==> src/rtl/lcd_pkg.sv <==
// lcd_pkg: HD44780-style command constants and write-sequencer state encoding.
package lcd_pkg;

    localparam logic [7:0] LCD_CMD_CLEAR     = 8'h01;
    localparam logic [7:0] LCD_CMD_SET_DDRAM = 8'h80;
    localparam logic [7:0] LCD_ROW1_BASE     = 8'h40;

    typedef enum logic [1:0] {
        IDLE = 2'd0,
        ADDR = 2'd1,
        DATA = 2'd2,
        CLR  = 2'd3
    } state_t;

endpackage

==> src/rtl/lcd_write_seq.sv <==
// lcd_write_seq: turns character/clear requests into LCD command-buffer pushes,
// skipping the DDRAM address byte when the tracked cursor already points there.
module lcd_write_seq
    import lcd_pkg::*;
#(
    parameter int         COLS      = 16,
    parameter logic [7:0] ROW1_BASE = LCD_ROW1_BASE
) (
    input  logic       clk,
    input  logic       rst,
    input  logic       req_valid,
    output logic       req_ready,
    input  logic       req_clr,
    input  logic       req_row,
    input  logic [3:0] req_col,
    input  logic [7:0] req_char,
    input  logic       buf_full,
    output logic       en,
    output logic       cmd,
    output logic [7:0] data
);

    localparam logic [3:0] COL_MAX  = 4'(COLS - 1);
    localparam logic [4:0] COL_WRAP = 5'(COLS);

    state_t     state;
    logic       row_q;
    logic [3:0] col_q;
    logic [7:0] char_q;
    logic       cur_valid;
    logic       cur_row;
    logic [3:0] cur_col;
    logic       cmd_q;
    logic [7:0] data_q;

    logic [3:0] col_c;
    logic       need_addr;
    logic       push_cmd;
    logic [7:0] push_data;
    logic [4:0] col_next;

    always_comb begin
        col_c     = (req_col > COL_MAX) ? COL_MAX : req_col;
        need_addr = !cur_valid || (req_row != cur_row) || (col_c != cur_col);
        push_cmd  = (state != DATA);
        push_data = (state == CLR)  ? LCD_CMD_CLEAR :
                    (state == ADDR) ? (LCD_CMD_SET_DDRAM | (row_q ? ROW1_BASE : 8'h00) | {4'h0, col_q}) :
                                      char_q;
        col_next  = {1'b0, col_q} + 5'd1;
        req_ready = (state == IDLE);
        // The push strobe follows buf_full in the same cycle so a stall costs no extra latency.
        en        = (state != IDLE) && !buf_full;
        cmd       = en ? push_cmd : cmd_q;
        data      = en ? push_data : data_q;
    end

    always_ff @(posedge clk or negedge rst) begin
        if (!rst) begin
            state     <= IDLE;
            row_q     <= 1'b0;
            col_q     <= 4'h0;
            char_q    <= 8'h00;
            cur_valid <= 1'b0;
            cur_row   <= 1'b0;
            cur_col   <= 4'h0;
            cmd_q     <= 1'b0;
            data_q    <= 8'h00;
        end else begin
            if (en) begin
                cmd_q  <= push_cmd;
                data_q <= push_data;
            end
            case (state)
                IDLE: if (req_valid) begin
                    row_q  <= req_row;
                    col_q  <= col_c;
                    char_q <= req_char;
                    state  <= req_clr ? CLR : need_addr ? ADDR : DATA;
                end
                ADDR: if (!buf_full) state <= DATA;
                DATA: if (!buf_full) begin
                    state <= IDLE;
                    // Past the last column the display's own cursor is not trusted; force a re-address.
                    if (col_next == COL_WRAP) begin
                        cur_valid <= 1'b0;
                    end else begin
                        cur_valid <= 1'b1;
                        cur_row   <= row_q;
                        cur_col   <= col_next[3:0];
                    end
                end
                CLR: if (!buf_full) begin
                    state     <= IDLE;
                    cur_valid <= 1'b1;
                    cur_row   <= 1'b0;
                    cur_col   <= 4'h0;
                end
                default: state <= IDLE;
            endcase
        end
    end

endmodule

==> config.mk <==
export PLATFORM = asap7
export DESIGN_NAME = lcd_write_seq
export DESIGN_NICKNAME = d
export VERILOG_FILES = /design/src/rtl/lcd_pkg.sv /design/src/rtl/lcd_write_seq.sv
export SDC_FILE = /design/constraint.sdc
export NUM_CORES = 1
export LEC_CHECK = 0
export BUFFER_PORTS_ARGS = -buffer_cell BUFx2_ASAP7_75t_R
export CAP_MARGIN = 20
export CORE_MARGIN = 1
export CORE_UTILIZATION = 60
export CORNER = TC
export CTS_CLUSTER_DIAMETER = 10
export DETAILED_ROUTE_END_ITERATION = 12
export PLACE_DENSITY_LB_ADDON = 0.12
export SETUP_SLACK_MARGIN = 5.0
export SLEW_MARGIN = 30
export SYNTH_ARGS = -nofsm -noshare
export SYNTH_HDL_FRONTEND = slang
export SYNTH_SLANG_ARGS = --single-unit
export TNS_END_PERCENT = 1
==> constraint.sdc <==
# times in ps, capacitances in fF
create_clock -name clk -period 290 [get_ports clk]
set_input_delay 29 -clock clk [delete_from_list [all_inputs] [get_ports clk]]
set_output_delay 29 -clock clk [all_outputs]
set_load 3 [all_outputs]
==> summary.txt, run 1 <==
Placement
  – GPL Wtd Cong: 0.493
  – Placed cells: approximately 240
  – Detailed Place HPWL: around 310 um
  – DP Worst Slack: 44.9 ps
  – PortBufs: 28

Clocking
  – CTS sink cnt: 30
  – CTS Buffer Depth: 2
  – Total CTS buffers: 5
  – Clock transition at the registers of the reported paths: 26 ps
  – # H-tree levels: 2
  – Worst skew pair latency: 49 ps
  – CTS tree: built
  – Root buf cell: BUFx2

Logic synthesis
  – Sequential area share after synthesis: 50.0%
  – Average size of a mapped cell: 0.159 um2
  – Synth top area share: 50.0%
  – FF+latch count, synth: 30
  – Synth Instances: around 140
  – Ys Warns: 1
  – Synth area leader: DFFASRHQNx1
  – Mapped Area: 22.8 um2
  – Top cells by area, synth: DFFASRHQNx1, AO21x1, INVx1
  – Yosys cell types: 35

Routing
  – Drc violations: 0
  – Vias per cell: approximately 6.5
  – Final wirelength: 438 um
  – DR iter-0 viols: 31
  – Drt first pass iters: 2
  – Antenna-violating nets left: 0
  – Average wire per standard cell: 1.72 um
  – Vias: about 1,700

Worst setup path
  – Crit path required time: 261 ps
  – Crit Path Max Fanout: 4
  – Top delay family on crit path: flip-flops
  – Worst setup path class: flip-flop to output pin
  – Startpoint Class: flip-flop
  – Critical path buffer and inverter count: 2
  – Worst EP arrival: 258 ps
  – Cells along the critical path: OR2x6 > INVx4 > AO22x1 > AO222x2 > BUFx6f
  – Largest stage delay, worst path: approximately 75 ps
  – Slowest CP cell: DFFASRHQNx1
  – Setup crit end kind: output pin

Power
  – Power density cells: ~23,000 nW/um2
  – VDD IR-drop max: 0.00666 V
  – Leak: between 15 and 20 nW
  – Tot Pwr: 0.000656 W

Die
  – Core area: ~36 um2
  – # IOs: 29
  – Initial Util: between 60% and 70%
  – Die ar.: 66.6 um2
  – Row cnt: 22
  – Overall die width: 8.16 um
  – Height of the chip: 8.16 um

Global route
  – M4 Use GR: 3.28%
  – Largest net degree at the start of global routing: 31
  – Vias in the first global route: between 1,500 and 2,000
  – GRT overflow: 0
  – First-pass GRT wire length: 725 um
  – M2 Track Usage GR: 19.4%
  – GRT Overall Usage: 8.67%
  – GRT busiest layer: M2
  – M3 Use GR: about 17%

Hold path
  – Hold Crit Class: input pin to async pin

Timing
  – Final setup fails: 0
  – Post-layout worst setup margin: 2.91 ps
  – Final Cycle Share: 99.0%
  – Fin. Hold Viols: 0
  – Max Slew Vio Count: 0
  – Relative slew slack: 60.2%
  – Least-Margin Pin Slew: 127 ps
  – Max Freq: 3480 MHz
  – Clock skew: 3.63 ps
  – Unrepaired setup endpoints after global routing: true
  – Final min period: 287 ps

Job
  – Max_cap viols: 0

Run status
  – Outcome: finished clean

Finish
  – Final Non-Filler Cells: 254
  – Fin nets: 229
  – Share of layout cells above drive strength 1: 38.6%
  – Core Util, Final: about four fifths
  – Ant. Diodes: 0
  – Synth-to-layout area growth: 25.5%
-- stage by stage --
step,hold slack (ps),instance area [um2],TNS [ps]
detailed placement,54.2,26.6,0
global placement,53.8,26.6,0
floorplan,7.84,24.0,0
global route,10.9,28.6,-11.1
finish,12.0,28.6,0
CTS,2.02,28.0,0
-- area by class of cell --
class                           instances  area, um2
Clock buffer                            6      0.539
Tie cell                               30       1.31
Fill cell                             170       7.68
Timing Repair Buffer                   42       3.59
Tap cell                               44       1.28
Inverter                               21       1.01
Multi-Input combinational cell         81       9.46
Sequential cell                        30       11.4
-- metal layers --
metal / up-vias / wire [um]
M1: 592 / -
M2: 888 / 148
M3: 144 / 223
M4: 26 / 52
M5: 0 / 14
M6: 0 / 0
M7: - / 0
-- worst register-to-register path, delay by kind of cell, from the launching register on --
family | cells | stage delay (ps)
flip-flops | 1 | 72
buffers and inverters | 1 | 36
AO/OA/AOI/OAI | 3 | 73
AND/OR/NAND/NOR | 1 | 28
-- power by group --
| part | internal [W] | switching [W] | total [W] |
|---|---|---|---|
| clock | 0.0000290 | 0.0000374 | 0.0000665 |
| combinational | 0.000171 | 0.000170 | 0.000340 |
| sequential | 0.000202 | 0.0000473 | 0.000249 |
-- final timing paths --
check / startpoint / end / slack, ps / cells after the start
max: state[0] / data[6] / 3 / 5
min: rst / data_q[7] / 12 / 2
max reg2reg: state[1] / cur_row / 62 / 5
min reg2reg: cmd_q / cmd_q / 55 / 1
max in group asynchronous: rst / col_q[3] / 247 / 2
min in group clk: req_char[1] / char_q[1] / 13 / 3
-- cell usage after synthesis (all sizes together) --
| library cell | number |
|---|---|
| AND2 | 11 |
| AOI221 | 1 |
| XNOR2 | 2 |
| NOR2 | 5 |
| AOI22 | 1 |
| OR4 | 1 |
| AND4 | 1 |
| OAI22 | 2 |
| BUF | 10 |
| OR2 | 2 |
| AO221 | 1 |
| AO21 | 17 |
| OA21 | 3 |
| AND3 | 2 |
| INV | 21 |
| NAND2 | 4 |
| NOR3 | 1 |
| AO32 | 2 |
| XOR2 | 1 |
| AO22 | 7 |
| TIEHI | 1 |
| AOI21 | 5 |
| OAI21 | 5 |
| AO31 | 1 |
| OA222 | 1 |
| DFFASRHQN | 30 |
| OR3 | 1 |
| AO222 | 4 |
-- kinds of logic (layout without fill, tap and decap cells) --
kind of cell | Yosys count | after routing | synth area share [%]
other | 1 | 30 | 0.192
AO/OA/AOI/OAI | 50 | 50 | 26.5
flip-flops | 30 | 30 | 50.0
buffers and inverters | 31 | 69 | 8.58
AND/OR/NAND/NOR | 28 | 28 | 12.6
XOR/XNOR | 3 | 3 | 2.11
-- state kept, by name, indices dropped and copies added (netlist names), 2 cells and up --
| signal | flops |
|---|---|
| state | 2 |
| data_q | 8 |
| char_q | 8 |
| col_q | 4 |
| cur_col | 4 |
-- cells in the final DEF (no fill, tap or decap), drive strengths merged, types with 2 or more instances in the layout --
| master | instances |
|---|---|
| AOI21 | 5 |
| BUF | 48 |
| OR2 | 2 |
| AND3 | 2 |
| AO222 | 4 |
| OAI21 | 5 |
| AO32 | 2 |
| AND2 | 11 |
| DFFASRHQN | 30 |
| NAND2 | 4 |
| AO22 | 7 |
| AO21 | 17 |
| OAI22 | 2 |
| TIEHI | 30 |
| XNOR2 | 2 |
| NOR2 | 5 |
| INV | 21 |
| OA21 | 3 |
-- timing repair --
action | in CTS | in global routing
hold buffers | 5 | 1
resized for setup | 12 | 8
endpoints found under the hold margin | 24 | 1
setup buffers | 3 | 2
setup endpoints to repair | 5 | 5
pin swaps | 2 | 6
(Power assumes the default switching activity.)
==> run 2, diff against run 1 <==
- CELL_PAD_IN_SITES_DETAIL_PLACEMENT: default -> 1
- CELL_PAD_IN_SITES_GLOBAL_PLACEMENT: default -> 1
- CORE_UTILIZATION: 60 -> 49
- GPL_TIMING_DRIVEN: default -> 0
==> run 2 against run 1 <==
Effect of this change: the run now ends with negative setup slack unresolved; combinational power grew 16%; global-route usage shrank 0.11 points; total power grew 9.1%; core utilization shrank 10 points; register-to-register slack lost 9.8 ps; fmax shrank 2.8%; critical path depth grew 1; critical endpoint unchanged; largest cell class unchanged; largest power group unchanged.
==> summary.txt, run 2 (synthesis results as in run 1) <==
Run status
  – Outcome: finished, violations left
  – Failing checks: negative setup slack

Clocking
  – CTS sink cnt: 30
  – CTS tree: built
  – Total CTS buffers: 5
  – Clock transition at the registers of the reported paths: 32 ps
  – # H-tree levels: 2
  – CTS Buffer Depth: 2
  – Root buf cell: BUFx2
  – Worst skew pair latency: about 52 ps

Placement
  – PortBufs: 28
  – Detailed Place HPWL: between 300 and 400 um
  – Cell Area, Placed: ~27 um2
  – GPL Wtd Cong: roughly 0.49

Power
  – Tot Pwr: 0.000716 W
  – VDD IR-drop max: slightly above 0.004 V
  – Power density cells: 23,800 nW/um2
  – Leak: 20.4 nW

Finish
  – Multi-input gate area: around 9.4 um2
  – Largest regs: char_q: 8 flops, data_q: 8 flops
  – Fin nets: 240
  – # fillers: 340
  – Register area: roughly 11 um2
  – Ant. Diodes: 0
  – Core Util, Final: 68.6%
  – Final Cell Area: 30.0 um2
  – Most common cell after layout, fill and taps aside: BUFx2
  – Share of layout cells above drive strength 1: between 40% and 50%
  – Synth-to-layout area growth: 31.9%
  – Most frequent cells in the layout: BUFx2, DFFASRHQNx1, TIEHIx1

Timing
  – Fin. Hold Viols: 0
  – Least-Margin Pin Slew: 133 ps
  – Max Slew Vio Count: 0
  – Final min period: 295 ps
  – Clock skew: 5.65 ps
  – Fin Setup TNS: -10.3 ps
  – Final setup fails: 2
  – Worst hold slack: a little under 9 ps
  – Max Freq: around 3400 MHz
  – Post-layout worst setup margin: -5.29 ps
  – Unrepaired setup endpoints after global routing: true
  – Relative slew slack: about three fifths
  – Final Cycle Share: 102%

Worst setup path
  – Slowest CP cell: DFFASRHQNx1
  – Crit Path Max Fanout: 6
  – Startpoint Class: flip-flop
  – Top delay family on crit path: compound AO/OA/AOI/OAI gates
  – Setup crit end kind: output pin
  – Crit-path most repeated cell: BUFx6f
  – Worst EP arrival: 266 ps
  – Worst setup path class: flip-flop to output pin
  – Largest stage delay, worst path: 65 ps
  – Crit path required time: 261 ps
  – Cells along the critical path: BUFx6f > OR2x6 > INVx3 > AO22x1 > AO222x2 > BUFx6f
  – Critical path buffer and inverter count: 3

Routing
  – DR iter-0 viols: 28
  – Vias: around 1,700
  – Vias per cell: 6.21
  – Antenna-violating nets left: 0
  – Drt first pass iters: 3
  – Drc violations: 0
  – Average wire per standard cell: ~2.0 um
  – Final wirelength: about 540 um

Die
  – Overall die width: 8.82 um
  – Die ar.: 77.7 um2
  – # IOs: 29
  – Row cnt: 24
  – Height of the chip: 8.82 um
  – Core area: ~44 um2
  – Initial Util: between 50% and 60%

Hold path
  – Hold Crit Class: input pin to flip-flop

Global route
  – First-pass GRT wire length: around 810 um
  – GRT overflow: 0
  – GRT Overall Usage: 8.56%
  – Largest net degree at the start of global routing: 31
  – Vias in the first global route: between 1,500 and 2,000

Job
  – Max_cap viols: 0
==> run 2: cell count changes in the layout (fill, tap and decap cells not counted), moves of 2 or more <==
cell,change
INVx4,-2
BUFx6f,+4
BUFx3,+6
BUFx2,+2
==> run 2: layout make-up <==
class | count | area share (%)
Sequential cell | 30 | 37.9
Multi-Input combinational cell | 81 | 31.3
Timing Repair Buffer | 43 | 12.2
Tap cell | 48 | 4.66
Tie cell | 30 | 4.37
Buffer | 10 | 3.69
Inverter | 21 | 3.21
Clock buffer | 8 | 2.72
==> run 2: timing repair <==
item / 4_1_cts / 5_1_grt
hold buffers: 5 / 1
cloned: 0 / 0
setup buffers: 6 / 3
resized for setup: 16 / 1
pin swaps: 2 / 1
setup endpoints to repair: 8 / 8
hold endpoints to repair: 30 / 1
==> run 2: power breakdown <==
part	total [W]	switching, W	internal, W
registers	0.000233	0.0000310	0.000202
clock network	0.0000885	0.0000419	0.0000466
logic	0.000394	0.000197	0.000197
==> run 2: worst reg2reg max path, delay by kind of cell (launching register included) <==
| family | cells | stage delay (ps) |
|---|---|---|
| AND/OR/NAND/NOR | 1 | 28 |
| buffers and inverters | 2 | 48 |
| flip-flops | 1 | 69 |
| AO/OA/AOI/OAI | 3 | 74 |
==> run 2: layer usage <==
layer	up-vias	track usage [%]	routed length [um]
M7	-	0	0
M6	0	0	0
M5	0	3.34	23
M4	19	3.03	42
M3	117	17.6	291
M2	932	17.8	179
M1	616	-	-
==> run 2: final timing paths <==
kind	from	endpoint	slack (ps)	depth (start not counted)
max	state[0]	data[6]	-5	6
min	req_char[1]	char_q[1]	9	3
max reg2reg	state[1]	cur_row	52	6
min reg2reg	cmd_q	cmd_q	53	1
max in group asynchronous	rst	cmd_q	243	2
min in group asynchronous	rst	state[1]	10	2
==> run 2: stage by stage <==
step | setup WS, ps | std cells
detailed placement | 40.1 | 248
global placement | 42.9 | 248
finish | -5.29 | 271
global route | -13.0 | 271
CTS | 0.261 | 267
floorplan | 69.9 | 172
==> run 3, diff against run 2 <==
- CORE_UTILIZATION: 49 -> 46
- SKIP_LAST_GASP: default -> 1
- clock period: 290 -> 313 ps (I/O delays scaled with it)
==> run 3 against run 2 <==
Effect of this change: the run now ends clean; critical path type unchanged; global-route usage decreased by 0.58 points; via count down 3.8%; combinational power is 18% lower; sequential power down 8%.
==> summary.txt, run 3 (synthesis results as in run 1) <==
Clocking
  – Root buf cell: BUFx2
  – CTS sink cnt: 30
  – # H-tree levels: 2
  – Worst skew pair latency: 51 ps
  – CTS tree: built
  – Clock transition at the registers of the reported paths: roughly 29 ps
  – Total CTS buffers: 5
  – CTS Buffer Depth: 2

Timing
  – Relative slew slack: a little under three fifths
  – Final setup fails: 0
  – Final min period: 303 ps
  – Worst hold slack: ~11 ps
  – Least-Margin Pin Slew: around 140 ps
  – Max Slew Vio Count: 0
  – Fin. Hold Viols: 0
  – Unrepaired setup endpoints after global routing: true
  – Clock skew: about 3.7 ps
  – Max Freq: 3300 MHz
  – Final Cycle Share: between 90% and 100%

Worst setup path
  – Startpoint Class: flip-flop
  – Worst setup path class: flip-flop to output pin
  – CP startpoint: state[0]
  – Reg-to-Reg End: char_q[0]
  – Crit Path Max Fanout: 7
  – Setup crit end kind: output pin
  – R2R depth: 6
  – Worst EP arrival: 272 ps
  – Crit path required time: 282 ps
  – Critical Path End: data[1]
  – FF-to-FF Start: state[1]
  – R2r setup slk: approximately 87 ps

Die
  – # IOs: 29
  – Height of the chip: 9.03 um
  – Initial Util: between 40% and 50%
  – Overall die width: 9.03 um
  – Die ar.: between 80 and 90 um2
  – Core area: between 40 and 50 um2
  – Row cnt: 25

Routing
  – Vias per cell: 6.09
  – Vias: 1,620
  – Antenna-violating nets left: 0
  – DR iter-0 viols: 4
  – Average wire per standard cell: 1.82 um
  – Drt first pass iters: 3
  – Final wirelength: just under 500 um
  – Drc violations: 0

Job
  – Max_cap viols: 0

Finish
  – Largest regs: char_q: 8 flops, data_q: 8 flops
  – Core Util, Final: 61.8%
  – Register area: roughly 11 um2
  – Multi-input gate area: 9.39 um2
  – Final Cell Area: 29.0 um2
  – Most frequent cells in the layout: BUFx2, DFFASRHQNx1, TIEHIx1
  – Most common cell after layout, fill and taps aside: BUFx2
  – Ant. Diodes: 0
  – Share of layout cells above drive strength 1: a little under 40%
  – Fin nets: about 230
  – # fillers: between 300 and 400
  – Synth-to-layout area growth: 27.6%

Power
  – Power density cells: 21,600 nW/um2
  – VDD IR-drop max: 0.00366 V
  – Leak: 18.6 nW

Placement
  – PortBufs: 28
  – Detailed Place HPWL: 347 um
  – GPL Wtd Cong: 0.520
  – Cell Area, Placed: between 20 and 30 um2

Global route
  – Vias in the first global route: roughly 1,700
  – GRT overflow: 0
  – Largest net degree at the start of global routing: 31
  – GRT Overall Usage: approximately 8%
  – First-pass GRT wire length: 787 um

Run status
  – Outcome: finished clean

Hold path
  – Hold Crit Class: input pin to async pin
==> run 3: cell count changes in the layout (fill, tap and decap cells not counted), sizes merged <==
| cell | delta |
|---|---|
| BUF | -7 |
==> run 3: per-layer routing <==
| metal | routed length (um) | up-vias | GRT usage [%] | part of all wire [%] |
|---|---|---|---|---|
| M2 | 182 | 917 | 17.4 | 38 |
| M4 | 42 | 23 | 2.45 | 8.7 |
| M7 | 0 | - | 0 | 0 |
| M3 | 237 | 78 | 16.0 | 49 |
| M5 | 22 | 0 | 3.16 | 4.5 |
| M1 | - | 602 | - | - |
| M6 | 0 | 0 | 0 | 0 |
==> run 3: final cells by class <==
cell class	count	area share, %
Tap cell	50	5.02
Buffer	10	3.61
Timing Repair Buffer	36	9.14
Inverter	21	3.16
Sequential cell	30	39.2
Clock buffer	8	3.06
Tie cell	30	4.52
Multi-Input combinational cell	81	32.3
==> run 3: what timing repair did <==
action                                  in CTS  in global routing
hold buffers                                 5                  1
setup buffers                                1                  1
gates resized for setup                      0                  1
hold endpoints to repair                     9                  1
endpoints found under the setup margin       5                  7
==> run 3: worst min path at each step <==
stage | to | slack (ps) | from | depth (start not counted)
floorplan | char_q[0] | 10 | rst | 0
global placement | cmd_q | 55 | cmd_q | 1
detailed placement | cmd_q | 56 | cmd_q | 1
CTS | col_q[1] | 0.7 | req_col[1] | 2
global route | char_q[2] | 9 | req_char[2] | 3
finish | data_q[7] | 11 | rst | 2
==> run 3: worst max-delay path, stage by stage, from the launching register on <==
cell,delay (ps)
DFFASRHQNx1,64
BUFx6f,26
INVx1,36
OAI22x1,22
AO222x2,46
BUFx2,26
==> run 3: report_power, final <==
part	internal, W	leakage (nW)	switching (W)
clock	0.0000480	1.06	0.0000395
combinational	0.000153	12.3	0.000170
sequential	0.000187	5.18	0.0000282
==> run 3: per-stage QoR <==
step	std cells	TNS [ps]	setup WS (ps)	power [W]
finish	266	0	9.62	0.000626
global route	266	-0.774	-0.453	0.000648
CTS	264	0	2.60	0.000625
detailed placement	250	0	59.8	0.000533
global placement	250	0	63.0	0.000528
floorplan	172	0	90.6	0.000470
